===== src/rtl/sr_exciter_pkg.sv =====
// sr_exciter_pkg: shared types and constants for the SR latch exciter.
// Holds the controller state encoding, default hold/timeout lengths, the
// countdown width and the feedback-match helper used by the controller.
package sr_exciter_pkg;

  // Width of the shared hold/timeout countdown (covers 1..15 cycles).
  localparam int unsigned CNT_W = 4;

  // Default number of cycles S or R is held asserted per write.
  localparam int unsigned HOLD_CYC_DEF = 2;

  // Default number of WAIT cycles allowed for the latch to confirm.
  localparam int unsigned TIMEOUT_DEF = 8;

  // Controller states.
  typedef enum logic [2:0] {
    ST_IDLE  = 3'd0,
    ST_DRIVE = 3'd1,
    ST_WAIT  = 3'd2,
    ST_DONE  = 3'd3,
    ST_FAIL  = 3'd4
  } state_e;

  // Latch feedback confirms the target value only when Q equals the target
  // and Q_L is its complement; Q==Q_L (metastable/forbidden) never matches.
  function automatic logic fb_match(input logic q, input logic ql, input logic d);
    return (q == d) && (ql == ~d);
  endfunction

endpackage


===== src/rtl/sr_timer.sv =====
// sr_timer: small loadable down-counter shared by the hold and timeout phases.
// A load takes priority over a decrement; the count stops at zero and the
// zero flag is a plain decode of the current count.
module sr_timer
  import sr_exciter_pkg::*;
(
  input  logic             i_clk,
  input  logic             i_rst_l,
  input  logic             i_load,
  input  logic [CNT_W-1:0] i_load_val,
  input  logic             i_dec,
  output logic             o_zero
);

  logic [CNT_W-1:0] r_cnt;

  // Countdown register: reload per phase, otherwise decrement toward zero.
  always_ff @(posedge i_clk) begin
    if (!i_rst_l) begin
      r_cnt <= '0;
    end else if (i_load) begin
      r_cnt <= i_load_val;
    end else if (i_dec && (r_cnt != '0)) begin
      r_cnt <= r_cnt - CNT_W'(1);
    end
  end

  assign o_zero = (r_cnt == '0);

endmodule


===== src/rtl/sr_exciter.sv =====
// sr_exciter: drives S/R of an external SR latch to write a requested value,
// then waits for the latch feedback to confirm it (ACK) or times out (ERR).
// Optional feature macro: SR_EXCITER_ERRCNT_EN adds ERR_CNT[7:0], a
// saturating count of ERR pulses.
module sr_exciter
  import sr_exciter_pkg::*;
#(
  parameter int unsigned HOLD_CYC = HOLD_CYC_DEF,
  parameter int unsigned TIMEOUT  = TIMEOUT_DEF
) (
  input  logic       CLK,
  input  logic       RST_L,
  input  logic       REQ,
  input  logic       D,
  input  logic       Q_FB,
  input  logic       QL_FB,
  output logic       S,
  output logic       R,
  output logic       BUSY,
  output logic       ACK,
  output logic       ERR
`ifdef SR_EXCITER_ERRCNT_EN
  ,
  output logic [7:0] ERR_CNT
`endif
);

  // The countdown reaches zero on the last cycle of a phase, so load N-1.
  localparam logic [CNT_W-1:0] HOLD_LOAD = CNT_W'(HOLD_CYC - 1);
  localparam logic [CNT_W-1:0] TMO_LOAD  = CNT_W'(TIMEOUT - 1);

  state_e           r_state;
  state_e           w_next;
  logic             r_dcap;
  logic             w_dcap_next;
  logic             w_match_in;
  logic             w_match_cap;
  logic             w_tmr_load;
  logic [CNT_W-1:0] w_tmr_val;
  logic             w_tmr_dec;
  logic             w_tmr_zero;
  logic             r_s;
  logic             r_r;
  logic             r_busy;
  logic             r_ack;
  logic             r_err;

  // In IDLE the target is still on D (captured at this same edge), so the
  // early-match test looks at D; afterwards it uses the captured value.
  assign w_match_in  = fb_match(Q_FB, QL_FB, D);
  assign w_match_cap = fb_match(Q_FB, QL_FB, r_dcap);

  sr_timer u_timer (
    .i_clk      (CLK),
    .i_rst_l    (RST_L),
    .i_load     (w_tmr_load),
    .i_load_val (w_tmr_val),
    .i_dec      (w_tmr_dec),
    .o_zero     (w_tmr_zero)
  );

  // Next-state, capture and timer control.
  always_comb begin
    w_next      = r_state;
    w_dcap_next = r_dcap;
    w_tmr_load  = 1'b0;
    w_tmr_val   = '0;
    w_tmr_dec   = 1'b0;
    case (r_state)
      ST_IDLE: begin
        if (REQ) begin
          w_dcap_next = D;
          if (w_match_in) begin
            w_next = ST_DONE;
          end else begin
            w_next     = ST_DRIVE;
            w_tmr_load = 1'b1;
            w_tmr_val  = HOLD_LOAD;
          end
        end
      end
      ST_DRIVE: begin
        if (w_tmr_zero) begin
          w_next     = ST_WAIT;
          w_tmr_load = 1'b1;
          w_tmr_val  = TMO_LOAD;
        end else begin
          w_tmr_dec = 1'b1;
        end
      end
      ST_WAIT: begin
        if (w_match_cap) begin
          w_next = ST_DONE;
        end else if (w_tmr_zero) begin
          w_next = ST_FAIL;
        end else begin
          w_tmr_dec = 1'b1;
        end
      end
      ST_DONE: w_next = ST_IDLE;
      ST_FAIL: w_next = ST_IDLE;
      default: w_next = ST_IDLE;
    endcase
  end

  // State, captured target and registered outputs. Outputs are decoded from
  // the next state so they line up with the state they describe; S and R are
  // both gated by DRIVE and split by one bit, so 11 cannot occur.
  always_ff @(posedge CLK) begin
    if (!RST_L) begin
      r_state <= ST_IDLE;
      r_dcap  <= 1'b0;
      r_s     <= 1'b0;
      r_r     <= 1'b0;
      r_busy  <= 1'b0;
      r_ack   <= 1'b0;
      r_err   <= 1'b0;
    end else begin
      r_state <= w_next;
      r_dcap  <= w_dcap_next;
      r_s     <= (w_next == ST_DRIVE) &&  w_dcap_next;
      r_r     <= (w_next == ST_DRIVE) && !w_dcap_next;
      r_busy  <= (w_next != ST_IDLE);
      r_ack   <= (w_next == ST_DONE);
      r_err   <= (w_next == ST_FAIL);
    end
  end

  assign S    = r_s;
  assign R    = r_r;
  assign BUSY = r_busy;
  assign ACK  = r_ack;
  assign ERR  = r_err;

`ifdef SR_EXCITER_ERRCNT_EN
  logic [7:0] r_err_cnt;

  // Saturating count of timeouts; steps on the same edge that raises ERR.
  always_ff @(posedge CLK) begin
    if (!RST_L) begin
      r_err_cnt <= '0;
    end else if ((w_next == ST_FAIL) && (r_err_cnt != 8'hFF)) begin
      r_err_cnt <= r_err_cnt + 8'd1;
    end
  end

  assign ERR_CNT = r_err_cnt;
`endif

endmodule


===== config.mk =====
export PLATFORM = ihp-sg13g2
export DESIGN_NAME = sr_exciter
export DESIGN_NICKNAME = d
export VERILOG_FILES = /design/src/rtl/sr_exciter_pkg.sv /design/src/rtl/sr_timer.sv /design/src/rtl/sr_exciter.sv
export SDC_FILE = /design/constraint.sdc
export NUM_CORES = 1
export LEC_CHECK = 0
export BUFFER_PORTS_ARGS = -buffer_cell sg13g2_buf_2
export CORE_AREA = 22 22 85 88
export CTS_CLUSTER_DIAMETER = 50
export DETAILED_ROUTE_END_ITERATION = 16
export DIE_AREA = 0 0 107 110
export GPL_TIMING_DRIVEN = 1
export HOLD_SLACK_MARGIN = 0.12
export PLACE_DENSITY = 0.44
export RECOVER_POWER = 25
export SYNTH_ARGS = -nofsm -noshare
export SYNTH_HDL_FRONTEND = slang
export SYNTH_SLANG_ARGS = --single-unit

===== constraint.sdc =====
create_clock -name CLK -period 1.2 [get_ports CLK]
set_input_delay 0.12 -clock CLK [delete_from_list [all_inputs] [get_ports CLK]]
set_output_delay 0.12 -clock CLK [all_outputs]
set_load 0.03 [all_outputs]

==> impl_metrics.csv <==
group,metric,value,unit
run,cap_viol_max_count,0,
power_and_ir_drop,irDropWorstVdd,3.38,mV
cts,post_cts_resized,0,
detailed_routing,routedWlPerCell,19.2,um
placement,gp_congestion,0.485,
synth,synth_area,1070,um^2
layout,antenna_cells,0,
cts,cts_buffer_depth,2,
synth,synth_top_cell_by_area,"dfrbpq_1",
cts,clk_latency,0.17,ns
synth,synthSimpleGateAreaFrac,0.274,
critical_path,r2r_cells,5,
cts,h-tree-depth,1,
die,n_tap_cell,0,
cts,ctsHoldBuffers,0,
global_routing,grt_pass1_wl,2460,um
synth,muxShareOfSynthArea,0.0508,
layout,nets,91,
synth,synth_warnings,1,
critical_path,r2r_slack,0.12,ns
synth,ys_types,21,
min_path,hold_path.class,"in -> reg",
synth,synth-compound-area-share,0.0863,
timing,fin_tns_setup,0,ns
min_path,hold_depth,2,
critical_path,reg2reg_from,"u_timer.r_cnt[0]",
power_and_ir_drop,p_leak,177,nW
detailed_routing,first_pass_iters,4,
critical_path,path_max_fanout,5,
synth,synth_top_area_frac,0.548,
detailed_routing,viasPerCell,5.51,
critical_path,rr_endpoint,"u_timer.r_cnt[3]",
detailed_routing,ant_nets,0,
global_routing,grt_antenna_before_repair,0,
min_path,holdPathEnd,"r_state[2]",
timing,min_period_over_period,0.900,
critical_path,crit_arrival,1.13,ns
synth,synthTopCellsByArea,"dfrbpq_1 55%, mux2_1 5.1%, nand2b_1 5.1%, a21oi_1 4.2%, nor4_2 4.1%",
die,start_util,0.265,
timing,slew_headroom,0.895,
timing,final.min_clock_period,1.08,ns
die,rows,17,
global_routing,globalRouteTotalUtil,0.0204,
global_routing,grt.overflow.total,0,
cts,clock-sinks,12,
synth,synth_comb_area_leader,"simple AND/OR/NAND/NOR gates",
min_path,min-delay-start,"RST_L",
critical_path,start_kind,"flop",
synth,synth_most_common_cell,"dfrbpq_1",
detailed_routing,routed-via-count,457,
detailed_routing,drcViolationCount,0,
cts,cts_tree,"built",
die,core_area,4040,um^2
cts,clkTransAtPathRegs,0.07,ns
critical_path,critPathKind,"reg -> reg",
timing,fmax,926,MHz
status,outcome,"complete, no violations",
synth,syn_avg_cell_area,18.5,um^2
detailed_routing,totalWireLength,1590,um
timing,hold_violations,0,
timing,drv_fanout,0,
die,die_x,107,um
synth,yosysSeqAreaShare,0.548,
cts,post_cts.repair.setup_buffers,0,
timing,setup_viol,0,
synth,yosys-top-cells-count,"12 x dfrbpq_1, 6 x nand2b_1, 5 x a21oi_1",
synth,synthesis.instances,58,
global_routing,grt_pass1_vias,460,
timing,skew,0.00148,ns
layout,drive_gt1_frac,0.157,
timing,final_max_slew_viol_count,0,
placement,dp_hpwl,1280,um
die,dieArea,11800,um^2
placement,port_buffers,10,
layout,utilization,0.314,
synth,ys_ff_latch,12,
global_routing,grt_max_degree,7,
critical_path,required,1.25,ns
timing,worstMarginPinSlew,0.263,ns
die,die_h,110,um
critical_path,crit_path_end_kind,"flop",
power_and_ir_drop,power_density,760,nW/um^2
cts,cts_buffers,3,
timing,rsz0062_at_grt,"no",
detailed_routing,drt-initial-drc-count,51,
layout,areaGrowthSynthToFinish,18.4,%
die,ios,11,
synth,synth_flop_cell,"dfrbpq_1",
synth,yosys.area_share.xor_xnor,0.0135,
cts,root_buffer,"buf_2",
==> logic make-up after synthesis <==
family / after synthesis
buf+inv: 4
other cells: 1
compound gates: 9
mux: 3
xor+xnor: 1
simple gates: 28
flops: 12
==> stage by stage <==
stage / setup WS (ns) / std cells / total power [mW] / hold slack, ns / instance area [um^2]
6_report: 0.120 / 83 / 0.965 / 0.135 / 1270
5_1_grt: 0.0278 / 83 / 1.01 / 0.125 / 1270
4_1_cts: 0.124 / 83 / 0.977 / 0.130 / 1280
3_5_place_dp: 0.158 / 80 / 0.851 / 0.285 / 1250
3_3_place_gp: 0.163 / 80 / 0.854 / 0.285 / 1250
2_1_floorplan: 0.196 / 69 / 0.798 / 0.214 / 1150
==> cell type report <==
cell class | count | area, um^2
Sequential cell | 12 | 588
Clock buffer | 3 | 27.2
Inverter | 4 | 21.8
Tie cell | 12 | 87.1
Timing Repair Buffer | 11 | 90.7
Multi-Input combinational cell | 41 | 455
Fill cell | 272 | 2770
==> placed cells by master, fill, tap and decap left out, types with 2 or more instances in the layout <==
master / instances
tiehi: 12
inv_1: 4
nor4_2: 2
nor2_1: 3
or2_1: 2
dfrbpq_1: 12
buf_1: 5
buf_2: 9
nand2b_1: 6
mux2_1: 3
nand2_1: 3
o21ai_1: 2
nor2b_1: 2
and4_1: 2
nor3_1: 3
a21oi_1: 5
and3_1: 2
==> metal layers <==
| layer | wire length [um] | track usage |
|---|---|---|
| Metal5 | 0 | 0 |
| Metal3 | 770 | 0.0357 |
| Metal2 | 780 | 0.0470 |
| Metal4 | 39 | 0 |
==> worst max path at each step <==
stage / startpoint / to / slack, ns / depth (start not counted)
global route: u_timer.r_cnt[2] / u_timer.r_cnt[3] / 0.03 / 5
floorplan: r_state[2] / R / 0.20 / 4
global placement: u_timer.r_cnt[2] / u_timer.r_cnt[3] / 0.16 / 5
finish: u_timer.r_cnt[0] / u_timer.r_cnt[3] / 0.12 / 5
detailed placement: u_timer.r_cnt[0] / u_timer.r_cnt[3] / 0.16 / 5
CTS: u_timer.r_cnt[0] / u_timer.r_cnt[3] / 0.12 / 5
==> sequential cells by signal (all words and copies together), names as in the netlist <==
name	flops
r_dcap	1
BUSY	1
r_state	3
S	1
u_timer.r_cnt	4
R	1
ACK	1
==> power breakdown <==
part | switching [mW] | internal [mW]
sequential | 0.0241 | 0.610
clock | 0.0787 | 0.0501
combinational | 0.112 | 0.0900
==> worst max-delay path, stage by stage, from the launching register on <==
cell	delay, ns
dfrbpq_1	0.22
nor4_2	0.22
nor4_1	0.10
a21oi_2	0.14
or3_1	0.13
and4_1	0.16
(Power assumes the default switching activity.)
